==> src/rtl/circular_dma_pkg.sv <==
//------------------------------------------------------------------------------
// Module  : circular_dma_pkg
// Purpose : Shared packer state encoding and lane-geometry helpers.
// Revision: 1.0 - initial release
//------------------------------------------------------------------------------
`default_nettype none

package circular_dma_pkg;

    localparam int C_DEF_AXIS_WIDTH = 64;

    typedef enum logic [1:0] {
        ST_IDLE    = 2'd0,
        ST_PACK    = 2'd1,
        ST_DISCARD = 2'd2
    } pack_state_e;

    function automatic int lanes_of(input int width);
        return width / 8;
    endfunction

    function automatic int idx_width_of(input int width);
        return $clog2(width / 8);
    endfunction

endpackage

`default_nettype wire

==> src/rtl/circular_dma_skid.sv <==
//------------------------------------------------------------------------------
// Module  : circular_dma_skid
// Purpose : Two-entry AXIS output buffer (data + tlast) with registered not-full.
// Revision: 1.0 - initial release
//------------------------------------------------------------------------------
`default_nettype none

module circular_dma_skid #(
    parameter int C_WIDTH = 64
) (
    input  logic               clk,
    input  logic               rst,
    input  logic               push_i,
    input  logic [C_WIDTH-1:0] push_data_i,
    input  logic               push_last_i,
    output logic               not_full_o,
    output logic [C_WIDTH-1:0] m_tdata_o,
    output logic               m_tlast_o,
    output logic               m_tvalid_o,
    input  logic               m_tready_i
);

    logic [C_WIDTH:0] mem_q [2];
    logic             wr_ptr_q;
    logic             rd_ptr_q;
    logic [1:0]       count_q;
    logic [1:0]       count_d;
    logic             not_full_q;
    logic             w_pop;

    assign w_pop   = m_tvalid_o & m_tready_i;
    assign count_d = count_q + {1'b0, push_i} - {1'b0, w_pop};

    // not_full is precomputed from the next occupancy so the upstream ready
    // never depends combinationally on m_tready.
    always_ff @(posedge clk or posedge rst) begin
        if (rst) begin
            for (int i = 0; i < 2; i++) begin
                mem_q[i] <= '0;
            end
            wr_ptr_q   <= 1'b0;
            rd_ptr_q   <= 1'b0;
            count_q    <= 2'd0;
            not_full_q <= 1'b1;
        end else begin
            if (push_i) begin
                mem_q[wr_ptr_q] <= {push_last_i, push_data_i};
                wr_ptr_q        <= ~wr_ptr_q;
            end
            if (w_pop) begin
                rd_ptr_q <= ~rd_ptr_q;
            end
            count_q    <= count_d;
            not_full_q <= (count_d != 2'd2);
        end
    end

    assign not_full_o = not_full_q;
    assign m_tdata_o  = mem_q[rd_ptr_q][C_WIDTH-1:0];
    assign m_tlast_o  = mem_q[rd_ptr_q][C_WIDTH];
    assign m_tvalid_o = (count_q != 2'd0);

endmodule

`default_nettype wire

==> src/rtl/circular_dma_packer.sv <==
//------------------------------------------------------------------------------
// Module  : circular_dma_packer
// Purpose : Packs a byte AXIS message stream into padded wide beats for S2MM.
// Revision: 1.0 - initial release
//------------------------------------------------------------------------------
`default_nettype none

module circular_dma_packer
    import circular_dma_pkg::*;
#(
    parameter int         C_AXIS_WIDTH    = C_DEF_AXIS_WIDTH,
    parameter int         C_MAX_MSG_WORDS = 256,
    parameter logic [7:0] C_PAD_BYTE      = 8'h00
) (
    input  logic                    clk,
    input  logic                    rst,
    input  logic                    enable,
    input  logic                    clear_stats,
    output logic [31:0]             msg_count,
    output logic [31:0]             byte_count,
    output logic                    truncated,
    input  logic [7:0]              s_axis_tdata,
    input  logic                    s_axis_tlast,
    input  logic                    s_axis_tvalid,
    output logic                    s_axis_tready,
    output logic [C_AXIS_WIDTH-1:0] m_axis_tdata,
    output logic                    m_axis_tlast,
    output logic                    m_axis_tvalid,
    input  logic                    m_axis_tready
);

    localparam int              LANES    = lanes_of(C_AXIS_WIDTH);
    localparam int              IDX_W    = idx_width_of(C_AXIS_WIDTH);
    localparam int              WC_W     = $clog2(C_MAX_MSG_WORDS + 1);
    localparam logic [IDX_W-1:0] IDX_LAST = IDX_W'(LANES - 1);
    localparam logic [WC_W-1:0]  WC_LAST  = WC_W'(C_MAX_MSG_WORDS - 1);

    pack_state_e             state_q, state_d;
    logic [IDX_W-1:0]        idx_q, idx_d;
    logic [WC_W-1:0]         wc_q, wc_d;
    logic [C_AXIS_WIDTH-1:0] acc_q, acc_d;
    logic [31:0]             msg_count_q, byte_count_q;
    logic                    truncated_q;

    logic                    w_buf_not_full;
    logic                    w_accept;
    logic                    w_push;
    logic                    w_push_last;
    logic                    w_set_trunc;
    logic [C_AXIS_WIDTH-1:0] w_beat;

    assign s_axis_tready = ((state_q == ST_PACK) & w_buf_not_full) | (state_q == ST_DISCARD);
    assign w_accept      = s_axis_tvalid & s_axis_tready;

    // Lanes below idx come from the accumulator, the current byte lands at idx,
    // everything above is padding (only visible on a completing beat).
    always_comb begin
        w_beat = '0;
        for (int k = 0; k < LANES; k++) begin
            if (IDX_W'(k) < idx_q) begin
                w_beat[8*k +: 8] = acc_q[8*k +: 8];
            end else if (IDX_W'(k) == idx_q) begin
                w_beat[8*k +: 8] = s_axis_tdata;
            end else begin
                w_beat[8*k +: 8] = C_PAD_BYTE;
            end
        end
    end

    always_comb begin
        state_d     = state_q;
        idx_d       = idx_q;
        wc_d        = wc_q;
        acc_d       = acc_q;
        w_push      = 1'b0;
        w_push_last = 1'b0;
        w_set_trunc = 1'b0;
        case (state_q)
            ST_IDLE: begin
                if (enable) begin
                    state_d = ST_PACK;
                    idx_d   = '0;
                    wc_d    = '0;
                end
            end
            ST_PACK: begin
                if (w_accept) begin
                    for (int k = 0; k < LANES; k++) begin
                        if (IDX_W'(k) == idx_q) begin
                            acc_d[8*k +: 8] = s_axis_tdata;
                        end
                    end
                    if ((idx_q == IDX_LAST) || s_axis_tlast) begin
                        w_push      = 1'b1;
                        w_push_last = s_axis_tlast | (wc_q == WC_LAST);
                        idx_d       = '0;
                        wc_d        = wc_q + 1'b1;
                        if (s_axis_tlast) begin
                            wc_d    = '0;
                            state_d = enable ? ST_PACK : ST_IDLE;
                        end else if (wc_q == WC_LAST) begin
                            wc_d        = '0;
                            w_set_trunc = 1'b1;
                            state_d     = ST_DISCARD;
                        end
                    end else begin
                        idx_d = idx_q + 1'b1;
                    end
                end
            end
            ST_DISCARD: begin
                if (w_accept && s_axis_tlast) begin
                    state_d = enable ? ST_PACK : ST_IDLE;
                    idx_d   = '0;
                    wc_d    = '0;
                end
            end
            default: state_d = ST_IDLE;
        endcase
    end

    always_ff @(posedge clk or posedge rst) begin
        if (rst) begin
            state_q <= ST_IDLE;
            idx_q   <= '0;
            wc_q    <= '0;
            acc_q   <= '0;
        end else begin
            state_q <= state_d;
            idx_q   <= idx_d;
            wc_q    <= wc_d;
            acc_q   <= acc_d;
        end
    end

    // A clear in the same cycle as an increment takes priority.
    always_ff @(posedge clk or posedge rst) begin
        if (rst) begin
            msg_count_q  <= '0;
            byte_count_q <= '0;
            truncated_q  <= 1'b0;
        end else if (clear_stats) begin
            msg_count_q  <= '0;
            byte_count_q <= '0;
            truncated_q  <= 1'b0;
        end else begin
            if (w_accept && (state_q == ST_PACK)) begin
                byte_count_q <= byte_count_q + 32'd1;
            end
            if (m_axis_tvalid && m_axis_tready && m_axis_tlast) begin
                msg_count_q <= msg_count_q + 32'd1;
            end
            if (w_set_trunc) begin
                truncated_q <= 1'b1;
            end
        end
    end

    assign msg_count  = msg_count_q;
    assign byte_count = byte_count_q;
    assign truncated  = truncated_q;

    circular_dma_skid #(
        .C_WIDTH (C_AXIS_WIDTH)
    ) u_skid (
        .clk         (clk),
        .rst         (rst),
        .push_i      (w_push),
        .push_data_i (w_beat),
        .push_last_i (w_push_last),
        .not_full_o  (w_buf_not_full),
        .m_tdata_o   (m_axis_tdata),
        .m_tlast_o   (m_axis_tlast),
        .m_tvalid_o  (m_axis_tvalid),
        .m_tready_i  (m_axis_tready)
    );

endmodule

`default_nettype wire
==> config.mk <==
export PLATFORM = asap7
export DESIGN_NAME = circular_dma_packer
export DESIGN_NICKNAME = d
export VERILOG_FILES = /design/src/rtl/circular_dma_pkg.sv /design/src/rtl/circular_dma_skid.sv /design/src/rtl/circular_dma_packer.sv
export SDC_FILE = /design/constraint.sdc
export NUM_CORES = 1
export LEC_CHECK = 0
export ABC_AREA = 0
export ABC_CLOCK_PERIOD_IN_PS = 1580
export BUFFER_PORTS_ARGS = -buffer_cell BUFx2_ASAP7_75t_R
export CAP_MARGIN = 20
export CORE_MARGIN = 1
export CORE_UTILIZATION = 60
export CORNER = BC
export CTS_CLUSTER_DIAMETER = 8
export DETAILED_ROUTE_END_ITERATION = 10
export GPL_ROUTABILITY_DRIVEN = 0
export PLACE_DENSITY_LB_ADDON = 0.3
export SKIP_LAST_GASP = 1
export SYNTH_ARGS = -nofsm -noshare
export SYNTH_HDL_FRONTEND = slang
export SYNTH_SLANG_ARGS = --single-unit
==> constraint.sdc <==
# times in ps, capacitances in fF
create_clock -name clk -period 1580 [get_ports clk]
set_clock_uncertainty 5 [all_clocks]
set_input_delay 316 -clock clk [delete_from_list [all_inputs] [get_ports clk]]
set_output_delay 316 -clock clk [all_outputs]
set_load 3 [all_outputs]
==> summary.md, run 1 <==
| Metric | Value |
|---|---|
| DRT iter0 DRCs | 424 |
| Clock Sinks | 270 |
| FILL cells | 1705 |
| Slew headroom | 0.251 |
| Die H | 20.4 um |
| Gr usage total | 0.115 |
| Worst R2R Path Depth | 7 |
| Max Clock Freq | 1.36 GHz |
| TritonCTS buffer count | 31 |
| Clk Latency, worst-skew pair | 76 ps |
| WL M2 | 1340 um |
| FF/Latch Area | 102 um^2 |
| PwrDens | 4710 mW/mm^2 |
| I/O pins | 147 |
| DRT Pass-1 Iters | 4 |
| Wire per inst | 2.09 um |
| Antenna Cells | 0 |
| Hold Vio Cnt, Final | 0 |
| FF-to-FF Start | state_q[0] |
| Warnings from Yosys | 1 |
| Die area | 415 um^2 |
| M3 WL | 1950 um |
| Mapped Cells | 1353 |
| Critical-path maximum fanout | 60 |
| Layout cell share with drive strength beyond 1 | 0.316 |
| Main area contributors after synthesis | DFFASRHQNx1 51%, OA21x2 9.3%, NAND2x1 7.1% |
| Leakage Power | 112 nW |
| TritonCTS clock tree | done |
| CP Capture Type | output pin |
| Global-route wire length before repair | 6400 um |
| Netlist cell types | 33 |
| Worst EP required | 1259 ps |
| Yosys reg bits | 270 |
| Post-synth top area cell | DFFASRHQNx1 |
| CP arrival | 415 ps |
| Vias post-DR | 13.8k |
| Syn avg cell area | 0.149 um^2 |
| Worst VDD drop | 1410 uV |
| Minimum clock period after layout | 736 ps |
| NumNets Final | 1735 |
| Synth top area share | 0.506 |
| Status | completed |
| DR WL M4 | 521 um |
| Most used cells in the layout excluding fill and tap cells | 270 x DFFASRHQNx1, 270 x TIEHIx1, 184 x OA21x2, 163 x NAND2x1, 160 x BUFx2 |
| Worst setup SP type | flip-flop |
| Post-CTS Setup Bufs | 0 |
| Vias in the first global route | 12.8k |
| HP Class | flip-flop to flip-flop |
| CTS HTree Levels | 1 |
| Initial Utilization | 0.611 |
| Hold_sp | u_skid.mem_q[56] |
| Drt drc | 0 |
| RSZ-0062 raised after global routing | false |
| Mapped cell area | 202 um^2 |
| Clk slew on worst S/H paths | 13 ps |
| Placement row count | 67 |
| CTS root buf | BUFx4 |
| Critical path class | flip-flop to output pin |
| Routed vias/inst | 7.34 |
| Remaining global-route overflow | 0 |
| Syn-to-layout area delta | 14.3% |
| Max clock buf depth | 3 |
| Hold WS | 33.9 ps |
| Setup TNS | 0 ps |
| Pwr Total | 1.09 mW |
| Number of gates resized after CTS | 0 |
| Slew Limit Fails | 0 |
| Register area share after synthesis | 0.506 |
| Final setup vio count | 0 |
| Max-cap viol count | 0 |
| R2R Path End | u_skid.mem_q[115] |
| CORE AREA | 331 um^2 |
| Fin crit share | 0.466 |
| WHS Path Cells | 1 |
| WL final | 3930 um |
| Crit path launch | u_skid.rd_ptr_q |
| Dpl hpwl | 2650 um |
| Area occupied by multi-input gates | 87.5 um^2 |
| Cts hold-fix bufs | 0 |
| Antenna violation net count after detailed routing | 0 |
| Reg2Reg Setup Slack | 1127 ps |
| Die Wd | 20.4 um |
| Post-layout util | 0.698 |
| Largest net degree at the start of global routing | 135 |
| Worst Hold End | u_skid.mem_q[56] |
| Worst-margin pin slew | 240 ps |
| Port bufs | 146 |
-- power breakdown --
group | switching [mW] | internal [mW]
clock network | 0.0903 | 0.130
registers | 0.0688 | 0.333
logic | 0.233 | 0.234
-- metrics by stage --
step                setup slack, ps  std cells  instance area [um^2]
floorplan                       562       1622                   214
global placement                929       1820                   223
detailed placement              922       1821                   223
CTS                             848       1877                   231
global route                    826       1877                   231
finish                          844       1877                   231
-- cells in the mapped netlist --
library cell / number
AO22x1: 33
OAI22x1: 8
AND4x1: 2
AO21x1: 63
BUFx3: 4
AND5x1: 1
AND2x4: 1
AND3x1: 44
XNOR2x2: 30
BUFx2: 82
AND3x2: 1
OAI21x1: 46
OA211x2: 9
OR5x2: 1
TIEHIx1: 1
XOR2x2: 4
NAND3x1: 3
OR3x1: 50
OR4x1: 20
OR2x2: 16
INVx5: 1
AND2x2: 90
OA31x2: 1
NOR3x1: 2
BUFx6f: 3
NOR2x1: 20
DFFASRHQNx1: 270
NAND2x1: 164
INVx1: 128
AOI21x1: 60
OA21x2: 184
OR5x1: 9
XNOR2x1: 2
-- flip-flops by register name, summed over array words and instances, names as in the netlist --
signal,flops
u_skid.mem_q,130
acc_q,56
byte_count,32
msg_count,32
wc_q,9
idx_q,3
state_q,2
u_skid.count_q,2
truncated,1
u_skid.not_full_o,1
u_skid.rd_ptr_q,1
u_skid.wr_ptr_q,1
-- kinds of logic after synthesis --
| group | Yosys count | synth area share |
|---|---|---|
| simple gates | 424 | 0.189 |
| other cells | 1 | 0.000216 |
| buf+inv | 218 | 0.0616 |
| compound gates | 404 | 0.215 |
| flops | 270 | 0.506 |
| xor+xnor | 36 | 0.0287 |
-- how the worst max path moves through the flow --
stage                         to
6_report        m_axis_tdata[60]
3_3_place_gp    u_skid.mem_q[97]
2_1_floorplan  u_skid.not_full_o
4_1_cts         m_axis_tdata[60]
3_5_place_dp    u_skid.mem_q[62]
5_1_grt         m_axis_tdata[60]
-- critical path, cell delays in order, from the launching register on --
cell and delay (ps):
DFFASRHQNx1 39, BUFx3 51, INVx2 83, BUFx3 68, NAND2x1 28, OA21x2 19, BUFx2 17
-- routing by layer --
layer	track usage	vias to the layer above	share of wire
M1	-	4953	-
M4	0.0233	129	0.13
M2	0.284	7700	0.34
M5	0.0221	0	0.029
M6	0	0	0
M7	0	-	0
M3	0.236	986	0.50
-- layout make-up --
| class | count | share of cell area |
|---|---|---|
| Clock buffer | 56 | 0.0358 |
| Tap cell | 134 | 0.0169 |
| Sequential cell | 270 | 0.443 |
| Timing Repair Buffer | 154 | 0.0506 |
| Tie cell | 270 | 0.0511 |
| Inverter | 129 | 0.0248 |
| Multi-Input combinational cell | 864 | 0.378 |
No activity file was read; power rests on OpenSTA's default activity.
==> run 2, diff against run 1 <==
ABC_AREA = 1   (was 0)
ABC_CLOCK_PERIOD_IN_PS = 610   (was 1580)
CORE_UTILIZATION = 55   (was 60)
clock period = 610 ps   (was 1580 ps; I/O delays follow)
==> run 2 against run 1 <==
  * Flip-flop and latch count unchanged
  * Combinational power increased to 2.6 times the previous value
  * Wire length increased by 16%
  * Cell area increased by 10%
  * Count of clock-buffer cells in the layout decreased by 2
  * Largest cell class is now multi-input gates
  * Worst hold slack improved by 0.28 ps
==> summary.md, run 2 <==
| Metric | Value |
|---|---|
| Status | completed |
| Clk slew on worst S/H paths | 12 ps |
| Leakage Power | 117 nW |
| TritonCTS clock tree | done |
| Max clock buf depth | 3 |
| CP arrival | 413 ps |
| R2R Path End | msg_count[26] |
| Commonest non-fill, non-tap cell in the layout | NOR2x1 |
| Largest family of logic cells by synthesized area | simple AND/OR/NAND/NOR gates |
| DRT Pass-1 Iters | 4 |
| Netlist cell types | 39 |
| Worst VDD drop | 4150 uV |
| Placement row count | 74 |
| CORE AREA | 404 um^2 |
| WL final | 4560 um |
| FF-to-FF Start | u_skid.rd_ptr_q |
| Main area contributors after synthesis | DFFASRHQNx1 45%, NOR2x1 13%, AO21x1 7.9% |
| Max stage delay on crit path | 105 ps |
| Syn avg cell area | 0.139 um^2 |
| Cts hold-fix bufs | 0 |
| Largest Register | u_skid.mem_q |
| Yosys reg bits | 270 |
| Slew headroom | 0.143 |
| Slew Limit Fails | 0 |
| Clock Sinks | 270 |
| CTS HTree Levels | 1 |
| Antenna Cells | 0 |
| Crit path launch | u_skid.rd_ptr_q |
| Sequential fraction of design power | 0.328 |
| Most frequent cell after synthesis | NOR2x1 |
| Largest net degree at the start of global routing | 131 |
| Worst EP required | 483 ps |
| Final setup vio count | 0 |
| Worst R2R Path Depth | 11 |
| Mapped Cells | 1627 |
| CTS root buf | BUFx4 |
| Most used cells in the layout excluding fill and tap cells | 324 x NOR2x1, 270 x DFFASRHQNx1, 270 x TIEHIx1, 203 x AO21x1, 171 x INVx1 |
| Max Clock Freq | 1.85 GHz |
| Critical-path maximum fanout | 67 |
| Critical path class | flip-flop to output pin |
| Register area share after synthesis | 0.453 |
| Die area | 495 um^2 |
| Synth top area share | 0.453 |
| Routed vias/inst | 7.10 |
| Top FF cell, synth | DFFASRHQNx1 |
| Post-synth top area cell | DFFASRHQNx1 |
| Buf/Inv on CP | 4 |
| Worst-margin pin slew | 274 ps |
| Hold WS | 34.2 ps |
| Critical path depth in cells | 5 |
| Gr usage total | 0.110 |
| Critical path destination | m_axis_tdata[60] |
| HP Class | flip-flop to flip-flop |
| Global-route wire length before repair | 7270 um |
| CP Capture Type | output pin |
| Vias in the first global route | 13.9k |
| Clk Latency, worst-skew pair | 80 ps |
| Minimum clock period after layout | 540 ps |
| Top cells by count, synth | 324 x NOR2x1, 270 x DFFASRHQNx1, 203 x AO21x1 |
| Initial Utilization | 0.559 |
| Remaining global-route overflow | 0 |
| TritonCTS buffer count | 31 |
| Antenna violation net count after detailed routing | 0 |
| Adder-cell share of the synthesized area | 0 |
| Int Power | 1.62 mW |
| Setup TNS | 0 ps |
| Post-CTS Setup Bufs | 0 |
| XOR/XNOR Fraction of Synth Area | 0.00711 |
| Syn-to-layout area delta | 13.1% |
| Fin crit share | 0.886 |
| Asr flop ratio synth | 1.00 |
| RSZ-0062 raised after global routing | false |
| Slowest CP cell | INVx2 |
| Mapped cell area | 226 um^2 |
| Hold Vio Cnt, Final | 0 |
| Die Wd | 22.3 um |
| Wire per inst | 2.10 um |
| Crit path max-delay family | buffers and inverters |
| Drt drc | 0 |
| Port bufs | 146 |
| Psw | 1.05 mW |
| Reg2Reg Setup Slack | 175 ps |
| Number of gates resized after CTS | 0 |
| PwrDens | 10400 mW/mm^2 |
| Dpl hpwl | 3180 um |
| Worst setup SP type | flip-flop |
| Warnings from Yosys | 1 |
| Max-cap viol count | 0 |
| NumNets Final | 2020 |
| Vias post-DR | 15.5k |
| I/O pins | 147 |
| Clk network pwr share | 0.228 |
| Simple-gate share of the synthesized area | 0.273 |
| Die H | 22.3 um |
| FILL cells | 2169 |
| Compound-Gate Fraction of Synth Area | 0.199 |
| Largest register FFs | 130 |
| Critical-path cell list | BUFx3, INVx2, BUFx6f, AOI21x1, BUFx2 |
| Sw Ratio | 0.392 |
| Biggest regs | u_skid.mem_q: 130 flops, acc_q: 56 flops |
| Layout cell share with drive strength beyond 1 | 0.188 |
| DRT iter0 DRCs | 339 |
| Logic pwr share | 0.444 |
-- run 2: cell types whose count changed after synthesis, moves of 22 or more --
cell	change
NOR2x1	+304
AOI21x1	+22
OA21x2	-161
XNOR2x2	-29
AO21x1	+140
NAND2x1	-33
OR3x1	-47
INVx1	+46
BUFx2	-32
-- run 2: power groups by stage --
stage               Sequential [mW]  Clock [mW]  Combinational, mW
floorplan                     0.871           0              0.988
global placement              0.881           0               1.18
detailed placement            0.884           0               1.19
CTS                           0.874       0.612               1.19
global route                  0.883       0.634               1.25
finish                        0.874       0.608               1.19
-- run 2: cell type report --
cell class | count | area (um^2) | share of cell area
tie cells | 270 | 11.8 | 0.0463
clock inverters | 4 | 0.350 | 0.00137
repair buffers | 154 | 11.6 | 0.0454
well taps | 148 | 4.32 | 0.0169
clock buffers | 54 | 8.54 | 0.0335
flip-flops and latches | 270 | 102 | 0.401
inverters | 182 | 8.19 | 0.0321
multi-input cells | 1096 | 108 | 0.424
-- run 2: worst min-delay path by stage --
stage,start,to,slack (ps),cells past startpoint
2_1_floorplan,u_skid.mem_q[129],u_skid.mem_q[129],32,1
3_3_place_gp,u_skid.mem_q[129],u_skid.mem_q[129],33,1
3_5_place_dp,u_skid.mem_q[129],u_skid.mem_q[129],34,1
4_1_cts,u_skid.mem_q[129],u_skid.mem_q[129],34,1
5_1_grt,u_skid.mem_q[129],u_skid.mem_q[129],36,1
6_report,u_skid.mem_q[129],u_skid.mem_q[129],34,1
-- run 2: stage by stage --
| step | setup WS (ps) | utilization | cell area, um^2 | total power [mW] | std cells |
|---|---|---|---|---|---|
| 6_report | 69.6 | 0.633 | 255 | 2.67 | 2178 |
| 5_1_grt | 53.1 | 0.633 | 255 | 2.76 | 2178 |
| 4_1_cts | 87.7 | 0.633 | 255 | 2.68 | 2178 |
| 3_5_place_dp | 173 | 0.611 | 246 | 2.07 | 2120 |
| 3_3_place_gp | 178 | 0.611 | 246 | 2.06 | 2120 |
| 2_1_floorplan | 130 | - | 237 | 1.86 | 1896 |
-- run 2: per-layer routing --
metal	part of all wire	vias up	global-route usage	routed length [um]
M7	0	-	0	0
M6	0	0	0	0
M5	0.022	0	0.0187	102
M4	0.12	120	0.0267	570
M3	0.48	1076	0.217	2190
M2	0.37	8536	0.277	1700
M1	-	5721	-	-
-- run 2: logic make-up (layout without fill, tap and decap cells) --
family	count (synthesis)	after routing
simple gates	655	655
xor+xnor	10	10
flops	270	270
buf+inv	260	394
other cells	1	270
compound gates	431	431
==> run 3, diff against run 2 <==
PLACE_DENSITY = 0.79   (was not set)
PLACE_DENSITY_LB_ADDON = not set   (was 0.3)
==> run 3 against run 2 <==
  * Global-route usage barely moved
  * First-iteration DRC count shrank 5.0%
  * Die area unchanged
  * Wire length up 0.59%
  * Critical path depth grew 3
  * Critical endpoint is now u_skid.mem_q[88]
==> summary.md, run 3 (synthesis gave the netlist of run 2 again) <==
| Metric | Value |
|---|---|
| Status | completed |
| Max-cap viol count | 0 |
| Setup TNS | 0 ps |
| Worst VDD drop | 5410 uV |
| Sequential fraction of design power | 0.329 |
| Leakage Power | 117 nW |
| Largest Register | u_skid.mem_q |
| DRT iter0 DRCs | 322 |
| RSZ-0062 raised after global routing | false |
| Sw Ratio | 0.396 |
| Worst setup SP type | flip-flop |
| Slowest CP cell | DFFASRHQNx1 |
| Drt drc | 0 |
| WHS Path Cells | 1 |
| NumNets Final | 2024 |
| Gr usage total | 0.110 |
| Critical-path maximum fanout | 85 |
| Biggest regs | u_skid.mem_q: 130 flops, acc_q: 56 flops |
| PwrDens | 10400 mW/mm^2 |
| Cts hold-fix bufs | 0 |
| Port bufs | 146 |
| CP Capture Type | flip-flop |
| Antenna Cells | 0 |
| Global-route wire length before repair | 7310 um |
| Vias in the first global route | 14.1k |
| Clk network pwr share | 0.221 |
| Die Wd | 22.3 um |
| Worst Hold End | u_skid.mem_q[129] |
| Critical-path cell list | INVx3, NOR2x2, NAND2x2, NOR2x2, AND3x4, BUFx6f, NOR2x1, AO21x1 |
| Placement Setup Slack | 207 ps |
| Slew Limit Fails | 0 |
| Remaining global-route overflow | 0 |
| Number of gates resized after CTS | 0 |
| Max stage delay on crit path | 58 ps |
| Hold_sp | u_skid.mem_q[129] |
| R2R Path End | u_skid.mem_q[88] |
| Largest register FFs | 130 |
| CTS root buf | BUFx4 |
| Most frequent CP cell | NOR2x2 |
| Antenna violation net count after detailed routing | 0 |
| CTS HTree Levels | 1 |
| Clk slew on worst S/H paths | 13 ps |
| DRT Pass-1 Iters | 4 |
| Largest net degree at the start of global routing | 132 |
| I/O pins | 147 |
| FF-to-FF Start | state_q[1] |
| Most used cells in the layout excluding fill and tap cells | 324 x NOR2x1, 270 x DFFASRHQNx1, 270 x TIEHIx1, 203 x AO21x1, 171 x INVx1 |
| TritonCTS clock tree | done |
| Hold Vio Cnt, Final | 0 |
| Worst-margin pin slew | 311 ps |
| TritonCTS buffer count | 31 |
| Post-CTS Setup Bufs | 0 |
| Inst Count DP | 2122 |
| Reg2Reg Setup Slack | 193 ps |
| Max clock buf depth | 3 |
| Routed vias/inst | 7.14 |
| Minimum clock period after layout | 417 ps |
| HP Class | flip-flop to flip-flop |
| Post-layout util | 0.634 |
| Hold WS | 34.2 ps |
| Layout cell share with drive strength beyond 1 | 0.189 |
| Logic pwr share | 0.450 |
| Wire per inst | 2.11 um |
| CORE AREA | 404 um^2 |
| Syn-to-layout area delta | 13.3% |
| Placement row count | 74 |
| CP arrival | 475 ps |
| Psw | 1.05 mW |
| Initial Utilization | 0.559 |
| Final Instance Count excl. Fillers | 2180 |
| Slew headroom | 0.0276 |
| Commonest non-fill, non-tap cell in the layout | NOR2x1 |
| Clk Latency, worst-skew pair | 83 ps |
| Die area | 495 um^2 |
| Critical path class | flip-flop to flip-flop |
| Final setup margin | 193 ps |
| Clock Sinks | 270 |
| Fin crit share | 0.684 |
| Dpl hpwl | 3200 um |
| WL final | 4590 um |
| Worst R2R Path Depth | 8 |
| Worst EP required | 668 ps |
| Die H | 22.3 um |
| Vias post-DR | 15.6k |
| Final setup vio count | 0 |
| Max Clock Freq | 2.40 GHz |
| Int Power | 1.60 mW |
run 3: cell types whose count changed in the layout (fill, tap and decap cells not counted), sizes merged:
cell	before	now
BUF	208	209
INV	186	187
run 3: stage by stage:
stage	cell area (um^2)	total power [mW]
2_1_floorplan	237	1.86
3_3_place_gp	247	2.06
3_5_place_dp	247	2.08
4_1_cts	255	2.66
5_1_grt	256	2.75
6_report	256	2.66
run 3: worst max path at each step:
stage,from,endpoint,cells past startpoint
floorplan,rst,u_skid.not_full_o,1
global placement,s_axis_tvalid,u_skid.mem_q[83],7
detailed placement,s_axis_tvalid,u_skid.mem_q[81],7
CTS,u_skid.rd_ptr_q,m_axis_tdata[1],4
global route,u_skid.rd_ptr_q,m_axis_tdata[56],4
finish,state_q[1],u_skid.mem_q[88],8
run 3: metal layers:
metal	vias to the layer above	track usage	wire, um
M1	5727	-	-
M2	8727	0.274	1690
M3	989	0.221	2260
M4	131	0.0255	527
M5	0	0.0209	115
M6	0	0	0
M7	-	0	0
run 3: power groups by stage:
stage / logic (mW) / clock network [mW] / registers, mW
after CTS: 1.20 / 0.590 / 0.875
after global routing: 1.26 / 0.611 / 0.884
after detailed placement: 1.19 / 0 / 0.885
after floorplan: 0.988 / 0 / 0.871
after global placement: 1.18 / 0 / 0.883
final: 1.20 / 0.586 / 0.874
run 3: critical path: cells and delay by family, from the launching register on:
kind | cells | cell delay [ps]
compound gates | 1 | 14
buf+inv | 2 | 73
flops | 1 | 58
simple gates | 5 | 149
run 3: cell type report:
| cell class | count | area [um^2] |
|---|---|---|
| Multi-Input combinational cell | 1096 | 108 |
| Tie cell | 270 | 11.8 |
| Timing Repair Buffer | 158 | 12.4 |
| Clock inverter | 5 | 0.467 |
| Clock buffer | 51 | 8.05 |
| Inverter | 182 | 8.19 |
| Tap cell | 148 | 4.32 |
| Fill cell | 2108 | 148 |
| Sequential cell | 270 | 102 |
